[src/rtl/ov7670_sccb_sender.sv]
// rtl/ov7670_sccb_sender.sv - SCCB write master that streams the OV7670 register table to the camera
// Frames are ID/REG/VALUE with released ACK slots; a restart never truncates a frame on the bus.
module ov7670_sccb_sender #(
  parameter logic [7:0] DEV_ID      = 8'h42,
  parameter int         QUARTER_CYC = 125,
  parameter int         POWERUP_CYC = 50000,
  parameter int         SOFTRST_CYC = 50000
) (
  input  logic        clk,
  input  logic        rst,
  input  logic        restart,
  input  logic [15:0] command,
  input  logic        finished,
  output logic        rom_resend,
  output logic        rom_advance,
  output logic        busy,
  output logic        config_done,
  output logic        sioc,
  output logic        siod_o,
  output logic        siod_oe
);
  localparam int WAIT_MAX = (POWERUP_CYC > SOFTRST_CYC) ? POWERUP_CYC : SOFTRST_CYC;
  localparam int WW = $clog2(WAIT_MAX + 1);
  localparam int QW = (QUARTER_CYC > 1) ? $clog2(QUARTER_CYC) : 1;
  localparam logic [WW-1:0] PWR_LAST  = WW'(POWERUP_CYC - 1);
  localparam logic [WW-1:0] SRST_LAST = WW'(SOFTRST_CYC - 1);
  localparam logic [QW-1:0] Q_LAST    = QW'(QUARTER_CYC - 1);

  typedef enum logic [2:0] {
    S_PWR_WAIT, S_FETCH, S_START, S_BITS, S_STOP, S_GAP, S_SRST_WAIT, S_DONE
  } state_t;

  state_t        state_q, state_d;
  logic [WW-1:0] wait_q, wait_d;
  logic [QW-1:0] qcnt_q, qcnt_d;
  logic [1:0]    phase_q, phase_d;
  logic [4:0]    bit_q, bit_d;
  logic [26:0]   shift_q, shift_d;
  logic          is_srst_q, is_srst_d;
  logic          pend_q, pend_d;
  logic          resend_q, resend_d;
  logic          advance_q, advance_d;
  logic          sioc_q, sioc_d;
  logic          siod_q, siod_d;
  logic          oe_q, oe_d;
  logic          busy_q, busy_d;
  logic          done_q, done_d;
  logic          abort, step, to_pwr;

  // Bits 9/18/27 of the frame are the camera's ACK / don't-care slots
  function automatic logic is_ack(input logic [4:0] b);
    return (b == 5'd8) || (b == 5'd17) || (b == 5'd26);
  endfunction

  always_comb begin
    state_d   = state_q;
    wait_d    = wait_q;
    qcnt_d    = qcnt_q;
    phase_d   = phase_q;
    bit_d     = bit_q;
    shift_d   = shift_q;
    is_srst_d = is_srst_q;
    resend_d  = resend_q;
    advance_d = 1'b0;
    sioc_d    = sioc_q;
    siod_d    = siod_q;
    oe_d      = oe_q;
    pend_d    = pend_q | restart;
    abort     = pend_q | restart;
    step      = (qcnt_q == Q_LAST);
    to_pwr    = 1'b0;
    if (state_q inside {S_START, S_BITS, S_STOP, S_GAP})
      qcnt_d = step ? '0 : qcnt_q + 1'b1;

    case (state_q)
      S_PWR_WAIT: begin
        resend_d = 1'b1;
        if (abort) to_pwr = 1'b1;
        else if (wait_q == PWR_LAST) begin
          resend_d = 1'b0;
          wait_d   = '0;
          state_d  = S_FETCH;
        end else wait_d = wait_q + 1'b1;
      end
      S_FETCH: begin
        // command/finished lag the table address by two registered stages
        if (abort) to_pwr = 1'b1;
        else if (wait_q == WW'(1)) begin
          wait_d = '0;
          if (finished) state_d = S_DONE;
          else begin
            shift_d   = {DEV_ID, 1'b1, command[15:8], 1'b1, command[7:0], 1'b1};
            is_srst_d = (command == 16'h1280);
            state_d   = S_START;
            qcnt_d    = '0;
            phase_d   = 2'd0;
            sioc_d    = 1'b1;
            siod_d    = 1'b1;
            oe_d      = 1'b1;
          end
        end else wait_d = wait_q + 1'b1;
      end
      S_START: begin
        if (step) begin
          phase_d = phase_q + 1'b1;
          case (phase_q)
            2'd0: siod_d = 1'b0;
            2'd1: sioc_d = 1'b0;
            default: begin
              state_d = S_BITS;
              phase_d = 2'd0;
              bit_d   = 5'd0;
              siod_d  = shift_q[26];
              oe_d    = 1'b1;
            end
          endcase
        end
      end
      S_BITS: begin
        if (step) begin
          phase_d = phase_q + 1'b1;
          if (phase_q == 2'd1) sioc_d = 1'b1;
          else if (phase_q == 2'd3) begin
            phase_d = 2'd0;
            sioc_d  = 1'b0;
            if (bit_q == 5'd26) begin
              state_d = S_STOP;
              siod_d  = 1'b0;
              oe_d    = 1'b1;
            end else begin
              bit_d   = bit_q + 5'd1;
              shift_d = {shift_q[25:0], 1'b0};
              siod_d  = shift_q[25];
              oe_d    = !is_ack(bit_q + 5'd1);
            end
          end
        end
      end
      S_STOP: begin
        if (step) begin
          phase_d = phase_q + 1'b1;
          if (phase_q == 2'd0) sioc_d = 1'b1;
          else if (phase_q == 2'd1) siod_d = 1'b1;
          else if (phase_q == 2'd3) begin
            if (abort) to_pwr = 1'b1;
            else begin
              state_d   = S_GAP;
              phase_d   = 2'd0;
              advance_d = 1'b1;
            end
          end
        end
      end
      S_GAP: begin
        if (abort) to_pwr = 1'b1;
        else if (step) begin
          phase_d = phase_q + 1'b1;
          if (phase_q == 2'd3) begin
            wait_d  = '0;
            state_d = is_srst_q ? S_SRST_WAIT : S_FETCH;
          end
        end
      end
      S_SRST_WAIT: begin
        if (abort) to_pwr = 1'b1;
        else if (wait_q == SRST_LAST) begin
          wait_d  = '0;
          state_d = S_FETCH;
        end else wait_d = wait_q + 1'b1;
      end
      default: begin
        if (abort) to_pwr = 1'b1;
      end
    endcase

    if (to_pwr) begin
      state_d  = S_PWR_WAIT;
      wait_d   = '0;
      qcnt_d   = '0;
      phase_d  = 2'd0;
      resend_d = 1'b1;
      pend_d   = 1'b0;
      sioc_d   = 1'b1;
      siod_d   = 1'b1;
      oe_d     = 1'b1;
    end
    busy_d = (state_d != S_DONE);
    done_d = (state_d == S_DONE);
  end

  always_ff @(posedge clk or posedge rst) begin
    if (rst) begin
      state_q   <= S_PWR_WAIT;
      wait_q    <= '0;
      qcnt_q    <= '0;
      phase_q   <= 2'd0;
      bit_q     <= 5'd0;
      shift_q   <= '0;
      is_srst_q <= 1'b0;
      pend_q    <= 1'b0;
      resend_q  <= 1'b1;
      advance_q <= 1'b0;
      sioc_q    <= 1'b1;
      siod_q    <= 1'b1;
      oe_q      <= 1'b1;
      busy_q    <= 1'b1;
      done_q    <= 1'b0;
    end else begin
      state_q   <= state_d;
      wait_q    <= wait_d;
      qcnt_q    <= qcnt_d;
      phase_q   <= phase_d;
      bit_q     <= bit_d;
      shift_q   <= shift_d;
      is_srst_q <= is_srst_d;
      pend_q    <= pend_d;
      resend_q  <= resend_d;
      advance_q <= advance_d;
      sioc_q    <= sioc_d;
      siod_q    <= siod_d;
      oe_q      <= oe_d;
      busy_q    <= busy_d;
      done_q    <= done_d;
    end
  end

  assign rom_resend  = resend_q;
  assign rom_advance = advance_q;
  assign busy        = busy_q;
  assign config_done = done_q;
  assign sioc        = sioc_q;
  assign siod_o      = siod_q;
  assign siod_oe     = oe_q;
endmodule

[config.mk]
export PLATFORM = ihp-sg13g2
export DESIGN_NAME = ov7670_sccb_sender
export DESIGN_NICKNAME = d
export VERILOG_FILES = /design/src/rtl/ov7670_sccb_sender.sv
export SDC_FILE = /design/constraint.sdc
export NUM_CORES = 1
export LEC_CHECK = 0
export BUFFER_PORTS_ARGS = -buffer_cell sg13g2_buf_2
export CAP_MARGIN = 20
export CORE_UTILIZATION = 62
export DETAILED_ROUTE_END_ITERATION = 7
export HOLD_SLACK_MARGIN = 0.06
export PLACE_DENSITY_LB_ADDON = 0.1
export SETUP_SLACK_MARGIN = 0.05
export SYNTH_ARGS = -nofsm -noshare
export SYNTH_HDL_FRONTEND = slang
export SYNTH_SLANG_ARGS = --single-unit
[constraint.sdc]
create_clock -name clk -period 2.7 [get_ports clk]
set_input_delay 0.405 -clock clk [delete_from_list [all_inputs] [get_ports clk]]
set_output_delay 0.405 -clock clk [all_outputs]
set_load 0.03 [all_outputs]
==> impl_metrics.json, run 1 <==
{
  "status": "finished with violations",
  "failed_checks": "max-fanout violations",
  "cts_setup_buffers": 0,
  "clockPowerShare_pct": 33.7,
  "nets": 526,
  "path_cells": "nand4_1, or4_1, nor3_2, o21ai_1, buf_1, buf_1, mux2_1",
  "grt_pass1_vias": 3395,
  "tritoncts": "done",
  "cts_buffers": 17,
  "worstMarginPinSlew_ns": 0.427,
  "clkTransAtPathRegs_ns": 0.03,
  "critPathLaunch": "qcnt_q[2]$_DFF_PP0_",
  "p_seq_share_pct": 62.7,
  "critPathTopFamily": "simple AND/OR/NAND/NOR gates",
  "yosys-top-cells-area": "dfrbpq_1, mux2_1, o21ai_1",
  "fin_setup_tns_ns": 0,
  "fill_cells": 563,
  "area_delta_synth_final_pct": 6.90,
  "ff2ff_setup_slack_ns": 0.78,
  "drcViolationCount": 0,
  "rsz0062_at_grt": "false",
  "holdWs_ns": 0.297,
  "grt_pass1_wl_um": 20600,
  "ctsHtreeMaxLevel": 4,
  "fin_crit_sh_pct": 71.1,
  "cts-root-buf": "buf_4",
  "finalInstanceArea_um2": 7900,
  "path_max_fanout": 7,
  "total_power_mw": 2.25,
  "die_x_um": 144,
  "path_common_cell": "buf_1",
  "internal_power_mw": 1.89,
  "grt_overflow": 0,
  "ant_nets": 0,
  "yosysSeqAreaShare_pct": 45.8,
  "syn_area_per_cell_um2": 15.9,
  "ys_types": 34,
  "ctsLongestPathBuffers": 2,
  "swShare_pct": 15.9,
  "reg2reg_to": "shift_q[16]$_DFFE_PP0P_",
  "portBuffers": 26,
  "rows": 28,
  "numClockSinks": 69,
  "final_max_slew_viol_count": 0,
  "yosys.area.top_type_share_pct": 45.8,
  "cp.required_ns": 2.92,
  "post-place-ws_ns": 0.823,
  "syn_area_um2": 7390,
  "clk_latency_ns": 0.33,
  "initial_core_util_pct": 64.3,
  "tap_cells": 0,
  "fmax_mhz": 521,
  "antenna_found_initial": 0,
  "drtIter0Drc": 220,
  "min_period_ns": 1.92,
  "powerDensity_nw_per_um2": 285,
  "synth_warnings": 1,
  "fin_skew_ns": 0.00413,
  "synthCells": 464,
  "p_leak_nw": 264,
  "hold_viol": 0,
  "hold_buffers": 0,
  "dieArea_um2": 20800,
  "max_slew_margin_pct": 83.0,
  "cap_viol_max_count": 0,
  "worstHoldStart": "sioc$_DFFE_PP1P_",
  "synth_nets": 484,
  "irDropWorstVdd_mv": 2.54,
  "fp.coreArea_um2": 11500,
  "postPlaceCellArea_um2": 7450,
  "ios": 27,
  "drv_fanout": 1,
  "finalWorstSetupSlack_ns": 0.781,
  "crit_path_start_kind": "register",
  "max_stage_delay_ns": 0.35,
  "path_class": "reg2reg",
  "crit_slowest_cell": "or4_1",
  "cts_resized": 0,
  "synth_top_area_cell": "dfrbpq_1",
  "num_vias": 3422,
  "die_y_um": 144,
  "worstPathArrival_ns": 2.14,
  "drive_above_1_share_pct": 9.90,
  "whs_path_depth": 2,
  "dp_hpwl_um": 9330,
  "hold_end": "sioc$_DFFE_PP1P_",
  "min_path_type": "reg2reg",
  "worstRegToRegCells": 7,
  "grt_start_max_net_pins": 17,
  "pwr-share-comb_pct": 3.6,
  "avgViaCountPerCell": 6.64,
  "n_antenna_cell": 0,
  "ys_seq_elements": 69,
  "path_buf_inv": 2,
  "grt_usage_pct": 8.39,
  "drt_pass1_iterations": 4,
  "wl_um": 12400,
  "power_switching_uw": 358,
  "final_common_cell": "dfrbpq_1",
  "wl_per_cell_um": 24.1,
  "r2r-start": "qcnt_q[2]$_DFF_PP0_",
  "place.gp.congestion": 0.483,
  "worst_setup_path_end_kind": "register",
  "setup_viol": 0,
  "layout_common_cells": "dfrbpq_1, nor2_1, o21ai_1"
}
-- synthesized netlist by cell type --
master and number:
mux2_1 33, a22oi_1 12, nor2_1 48, or3_2 1, buf_2 10, and4_1 2
nor3_2 1, o21ai_1 44, or2_1 7, or3_1 2, nand3_1 13, buf_4 8
nor4_1 16, nor4_2 2, nand2b_1 12, nor2b_1 10, inv_1 28, nand3b_1 2
nand4_1 10, dfrbpq_1 69, nand2_2 1, nand2_1 32, a21oi_1 19, a21oi_2 2
and2_1 3, xnor2_1 9, nor3_1 25, a21o_1 7, xor2_1 4, or4_1 3
and3_1 1, buf_1 18, buf_8 5, a221oi_1 5
-- logic make-up after synthesis --
family,count (synthesis),share of synthesized area (%)
AOI/OAI and AO/OA,89,12.1
xor gates and xnor gates,13,2.55
buffers and inverters,69,8.23
DFF,69,45.8
muxes,33,8.10
and+or+nand+nor,191,23.3
-- state kept, by name, indices dropped and copies added (netlist names), 2 cells and up --
signal	cells
shift_q	27
wait_q	16
qcnt_q	7
bit_q	5
state_q	3
phase_q	2
-- per-layer routing --
layer / vias up / wire (um) / global-route usage, %
Metal1: 1753 / - / -
Metal2: 1557 / 6660 / 22.5
Metal3: 108 / 5200 / 12.4
Metal4: 4 / 542 / 0
Metal5: - / 9 / 0
-- power by group through the flow --
stage	logic [mW]	registers (mW)	clock network, mW
4_1_cts	0.0813	1.41	0.769
3_3_place_gp	0.0785	1.43	0
5_1_grt	0.0905	1.41	0.814
2_1_floorplan	0.0585	1.42	0
3_5_place_dp	0.0810	1.43	0
6_report	0.0812	1.41	0.758
-- through the flow --
stage	utilization, %	std cells
2_1_floorplan	-	464
3_3_place_gp	64.9	487
3_5_place_dp	64.9	487
4_1_cts	68.8	515
5_1_grt	68.8	515
6_report	68.8	515
-- worst max path at each step --
| stage | slack (ns) | cells after the start | endpoint |
|---|---|---|---|
| 2_1_floorplan | 0.88 | 1 | bit_q[0]$_DFFE_PP0P_ |
| 3_3_place_gp | 0.89 | 9 | wait_q[13]$_DFFE_PP0P_ |
| 3_5_place_dp | 0.82 | 7 | shift_q[14]$_DFFE_PP0P_ |
| 4_1_cts | 0.79 | 7 | shift_q[16]$_DFFE_PP0P_ |
| 5_1_grt | 0.64 | 7 | shift_q[13]$_DFFE_PP0P_ |
| 6_report | 0.78 | 7 | shift_q[16]$_DFFE_PP0P_ |
-- tightest hold or removal path: stages (launching register included) --
cell      delay [ns]
dfrbpq_1        0.18
nand2_1         0.04
o21ai_1         0.05
-- cell type report --
cell class	instances	area [um^2]	area share, %
Clock buffer	17	392	4.96
Clock inverter	11	59.9	0.758
Inverter	28	152	1.93
Multi-Input combinational cell	326	3400	43.1
Sequential cell	69	3380	42.8
Timing Repair Buffer	64	513	6.50
No activity file was read; power rests on OpenSTA's default activity.
==> run 2: changes to the inputs <==
Settings changed: CORE_UTILIZATION 62 to 61.
Clock period 2.7 ns to 1.8 ns, I/O delays scaled along.
==> run 2 against run 1 <==
The flow still finishes with violations (max-fanout violations); flip-flop and latch count stayed put; sequential power up 50%; total power grew 49%; non-clock buffer count up 14; critical path depth unchanged; global-route usage barely moved; clock skew grew 0.0067 ns; clock power is 48% higher; sequential share of layout area is 0.64 points lower; final area increased by 1.5%; die area rose by 1.2%; count of clock-buffer cells in the layout did not move.
==> impl_metrics.json, run 2 (synthesis results as in run 1) <==
{
  "max_slew_margin_pct": 85.7,
  "path_class": "reg2reg",
  "r2r-start": "qcnt_q[4]$_DFF_PP0_",
  "path_max_fanout": 6,
  "wl_um": 12400,
  "ant_nets": 0,
  "fill_cells": 547,
  "drt_pass1_iterations": 4,
  "cts-root-buf": "buf_4",
  "crit_slowest_cell": "nor4_2",
  "rsz0062_at_grt": "false",
  "initial_core_util_pct": 63.8,
  "max_stage_delay_ns": 0.28,
  "worstRegToRegCells": 7,
  "failed_checks": "max-fanout violations",
  "numClockSinks": 69,
  "ff2ff_setup_slack_ns": 0.13,
  "drv_fanout": 1,
  "powerDensity_nw_per_um2": 419,
  "grt_pass1_vias": 3441,
  "cap_viol_max_count": 0,
  "fin_crit_sh_pct": 92.9,
  "area_delta_synth_final_pct": 8.52,
  "multi_input_area_um2": 3400,
  "final_max_slew_viol_count": 0,
  "num_vias": 3425,
  "min_period_ns": 1.67,
  "setup.worst_path.end": "siod_oe$_DFFE_PP1P_",
  "grt_start_max_net_pins": 17,
  "seq_area_um2": 3380,
  "worstMarginPinSlew_ns": 0.358,
  "ios": 27,
  "hold_viol": 0,
  "rows": 28,
  "top_regs": "shift_q x27, wait_q x16, qcnt_q x7",
  "layout_common_cells": "dfrbpq_1, nor2_1, buf_1",
  "tritoncts": "done",
  "fp.coreArea_um2": 11600,
  "p_leak_nw": 266,
  "final_common_cell": "dfrbpq_1",
  "wl_per_cell_um": 23.4,
  "ctsHtreeMaxLevel": 4,
  "setup_viol": 0,
  "fin_skew_ns": 0.0108,
  "total_power_mw": 3.36,
  "irDropWorstVdd_mv": 8.89,
  "antenna_found_initial": 0,
  "critPathLaunch": "qcnt_q[4]$_DFF_PP0_",
  "die_x_um": 145,
  "dieArea_um2": 21000,
  "cp.required_ns": 2.02,
  "die_y_um": 145,
  "status": "finished with violations",
  "n_antenna_cell": 0,
  "nets": 540,
  "cts_buffers": 17,
  "regMostFlops": "shift_q",
  "grt_usage_pct": 8.35,
  "reg2reg_to": "siod_oe$_DFFE_PP1P_",
  "worst_setup_path_end_kind": "register",
  "worstHoldStart": "command[7]",
  "path_cells": "nand4_1, buf_2, nor4_2, buf_1, o21ai_1, a221oi_1, mux2_1",
  "drive_above_1_share_pct": 10.4,
  "min_path_type": "in2reg",
  "ctsLongestPathBuffers": 2,
  "clk_latency_ns": 0.33,
  "worstPathArrival_ns": 1.89,
  "portBuffers": 26,
  "dp_hpwl_um": 9270,
  "fmax_mhz": 598,
  "grt_pass1_wl_um": 20600,
  "crit_path_start_kind": "register",
  "avgViaCountPerCell": 6.47,
  "grt_overflow": 0,
  "largest_reg_flops": 27,
  "hold_buffers": 0,
  "clkTransAtPathRegs_ns": 0.03,
  "tap_cells": 0,
  "fin_setup_tns_ns": 0,
  "drtIter0Drc": 209,
  "place.gp.congestion": 0.480,
  "drcViolationCount": 0
}
run 2: worst min path at each step:
stage               cells after the start  slack, ns                       to
floorplan                               2       0.26  shift_q[18]$_DFFE_PP0P_
global placement                        2       0.28  shift_q[20]$_DFFE_PP0P_
detailed placement                      2       0.28  shift_q[20]$_DFFE_PP0P_
CTS                                     4       0.20   shift_q[8]$_DFFE_PP0P_
global route                            3       0.20   shift_q[7]$_DFFE_PP0P_
finish                                  4       0.21   shift_q[8]$_DFFE_PP0P_
run 2: metal layers:
metal | up-vias | wire [um] | GRT usage [%]
Metal3 | 111 | 5270 | 12.8
Metal2 | 1531 | 6550 | 21.4
Metal1 | 1777 | - | -
Metal4 | 6 | 520 | 0.327
Metal5 | - | 22 | 0
run 2: area by class of cell:
type                            instances  share of cell area (%)
Clock inverter                         11                   0.747
Sequential cell                        69                    42.2
Inverter                               28                    1.90
Timing Repair Buffer                   78                    7.90
Multi-Input combinational cell        326                    42.4
Clock buffer                           17                    4.89
run 2: through the flow:
stage	hold WS (ns)	worst slack [ns]	util [%]	instances	cell area, um^2
after floorplan	0.264	0.118	-	464	7390
after detailed placement	0.284	0.0700	65.2	499	7550
after CTS	0.200	0.0705	69.1	527	8000
after global placement	0.280	0.120	65.2	499	7550
after global routing	0.197	0.0366	69.2	529	8020
final	0.210	0.129	69.2	529	8020
run 2: critical path: cells and delay by family, from the launching register on:
family / cells / cell delay [ns]
compound gates: 2 / 0.37
buf+inv: 2 / 0.32
flops: 1 / 0.20
mux: 1 / 0.20
simple gates: 2 / 0.46
run 2: report_power, final:
part,total [mW],switching [mW],internal [mW]
Combinational,0.127,0.0729,0.0544
Clock,1.12,0.428,0.687
Sequential,2.12,0.0165,2.10
run 2: what timing repair did:
item                                    4_1_cts  5_1_grt
resized for setup                             0        1
endpoints found under the setup margin        0       38
setup buffers                                 0        2
==> run 3: changes to the inputs <==
Settings changed: CELL_PAD_IN_SITES_DETAIL_PLACEMENT set to 0, CELL_PAD_IN_SITES_GLOBAL_PLACEMENT set to 1, CORE_UTILIZATION 61 to 45.
==> run 3 against run 2 <==
The flow still finishes with violations (max-fanout violations); core utilization is 18 points lower; clock skew is 0.0059 ns lower; count of clock-buffer cells in the layout stayed put; non-clock buffer count is 11 higher; die area is 26% higher; worst hold slack worse by 0.0040 ns; global-route usage is 1.3 points lower; worst setup slack better by 0.096 ns; critical path depth is 2 higher; routed wire length is 6.7% higher; critical path type unchanged.
==> impl_metrics.json, run 3 (synthesis results as in run 1) <==
{
  "status": "finished with violations",
  "failed_checks": "max-fanout violations",
  "fmax_mhz": 635,
  "drtIter0Drc": 205,
  "die_y_um": 163,
  "tritoncts": "done",
  "ant_nets": 0,
  "p_leak_nw": 526,
  "path_buf_inv": 3,
  "ios": 27,
  "ctsLongestPathBuffers": 2,
  "path_class": "reg2reg",
  "n_antenna_cell": 0,
  "hold_buffers": 0,
  "fin_crit_sh_pct": 87.5,
  "drt-metal2-wl_um": 7140,
  "drive_above_1_share_pct": 10.9,
  "cts-root-buf": "buf_4",
  "wl_metal4_um": 237,
  "worstPathArrival_ns": 1.78,
  "tap_cells": 0,
  "grt_start_max_net_pins": 17,
  "place.gp.congestion": 0.466,
  "crit_slowest_cell": "nor4_2",
  "area_delta_synth_final_pct": 9.77,
  "wl_metal3_um": 5790,
  "crit_path_start_kind": "register",
  "worst_setup_path_end_kind": "register",
  "die_x_um": 163,
  "wl_um": 13200,
  "routed.top_layer": "Metal5",
  "critPathTopFamily": "buffers and inverters",
  "dp_hpwl_um": 10100,
  "cp.required_ns": 2.01,
  "initial_core_util_pct": 46.4,
  "worstMarginPinSlew_ns": 0.341,
  "grt_overflow": 0,
  "layout_common_cells": "dfrbpq_1, buf_1, nor2_1",
  "min_path_type": "in2reg",
  "largest_reg_flops": 27,
  "final_common_cell": "dfrbpq_1",
  "wl_per_cell_um": 24.4,
  "drt_pass1_iterations": 4,
  "min_period_ns": 1.58,
  "avgViaCountPerCell": 6.33,
  "fin_setup_tns_ns": 0,
  "max_slew_margin_pct": 86.4,
  "drv_fanout": 1,
  "cap_viol_max_count": 0,
  "rows": 33,
  "path_cells": "nand4_1, buf_2, nor4_2, buf_1, a21o_1, o21ai_1, a221oi_1, buf_1, nor2_1",
  "grt_pass1_wl_um": 21400,
  "hold_viol": 0,
  "grt_usage_pct": 7.02,
  "fp.coreArea_um2": 15900,
  "path_max_fanout": 6,
  "clk_latency_ns": 0.33,
  "top_regs": "shift_q x27, wait_q x16, qcnt_q x7",
  "antenna_found_initial": 0,
  "nets": 551,
  "clkTransAtPathRegs_ns": 0.04,
  "cts_buffers": 17,
  "powerDensity_nw_per_um2": 417,
  "max_stage_delay_ns": 0.24,
  "final_max_slew_viol_count": 0,
  "path_common_cell": "buf_1",
  "grt_pass1_vias": 3536,
  "irDropWorstVdd_mv": 2.97,
  "dieArea_um2": 26600,
  "rsz0062_at_grt": "false",
  "regMostFlops": "shift_q",
  "fin_skew_ns": 0.00490,
  "portBuffers": 26,
  "total_power_mw": 3.38,
  "drcViolationCount": 0,
  "ctsHtreeMaxLevel": 4,
  "num_vias": 3416,
  "numClockSinks": 69,
  "setup_viol": 0
}
==> run 3: changes by cell type in the layout (fill, tap and decap cells not counted) <==
cell	change
buf_1	+7
buf_2	+3
buf_4	+1
==> run 3: path summary, 6_finish.rpt <==
| path | startpoint | to | slack [ns] | cells past startpoint |
|---|---|---|---|---|
| worst max-delay path | qcnt_q[4]$_DFF_PP0_ | wait_q[4]$_DFFE_PP0P_ | 0.22 | 9 |
| worst min-delay path | restart | pend_q$_DFF_PP0_ | 0.21 | 3 |
| worst max register to register | qcnt_q[4]$_DFF_PP0_ | wait_q[4]$_DFFE_PP0P_ | 0.22 | 9 |
| worst min register to register | sioc$_DFFE_PP1P_ | sioc$_DFFE_PP1P_ | 0.29 | 2 |
| max in group asynchronous | rst | phase_q[1]$_DFFE_PP0P_ | 1.05 | 4 |
| min in group asynchronous | rst | wait_q[15]$_DFFE_PP0P_ | 0.28 | 2 |
==> run 3: per-layer routing <==
layer | vias to the layer above | global-route usage (%)
Metal1 | 1806 | -
Metal2 | 1557 | 17.3
Metal3 | 51 | 11.4
Metal4 | 2 | 0
Metal5 | - | 0
==> run 3: where the power goes <==
part / switching [mW] / total [mW] / internal, mW
Clock: 0.446 / 1.13 / 0.687
Combinational: 0.0770 / 0.131 / 0.0535
Sequential: 0.0144 / 2.12 / 2.10
==> run 3: repair_timing <==
item / in CTS / in global routing
setup endpoints to repair: 0 / 29
setup buffers: 0 / 4
gates resized for setup: 0 / 0
==> run 3: through the flow <==
step | area (um^2) | hold WS [ns] | instances | utilization, % | worst slack [ns]
5_1_grt | 8110 | 0.210 | 540 | 50.9 | 0.0939
2_1_floorplan | 7390 | 0.264 | 464 | - | 0.118
4_1_cts | 8070 | 0.202 | 536 | 50.7 | 0.184
3_5_place_dp | 7620 | 0.285 | 508 | 47.8 | 0.196
6_report | 8110 | 0.206 | 540 | 50.9 | 0.225
3_3_place_gp | 7620 | 0.276 | 508 | 47.8 | 0.183
==> run 3: area by class of cell <==
cell class	instances	area, um^2
clock buffers	17	392
clock inverters	11	59.9
fillers	911	7820
inverters	28	152
multi-input cells	326	3400
flip-flops and latches	69	3380
repair buffers	89	726
==> run 3: tightest hold or removal path, cell delays in order <==
cell    delay, ns
buf_2        0.06
nor2_1       0.07
nor2_1       0.07
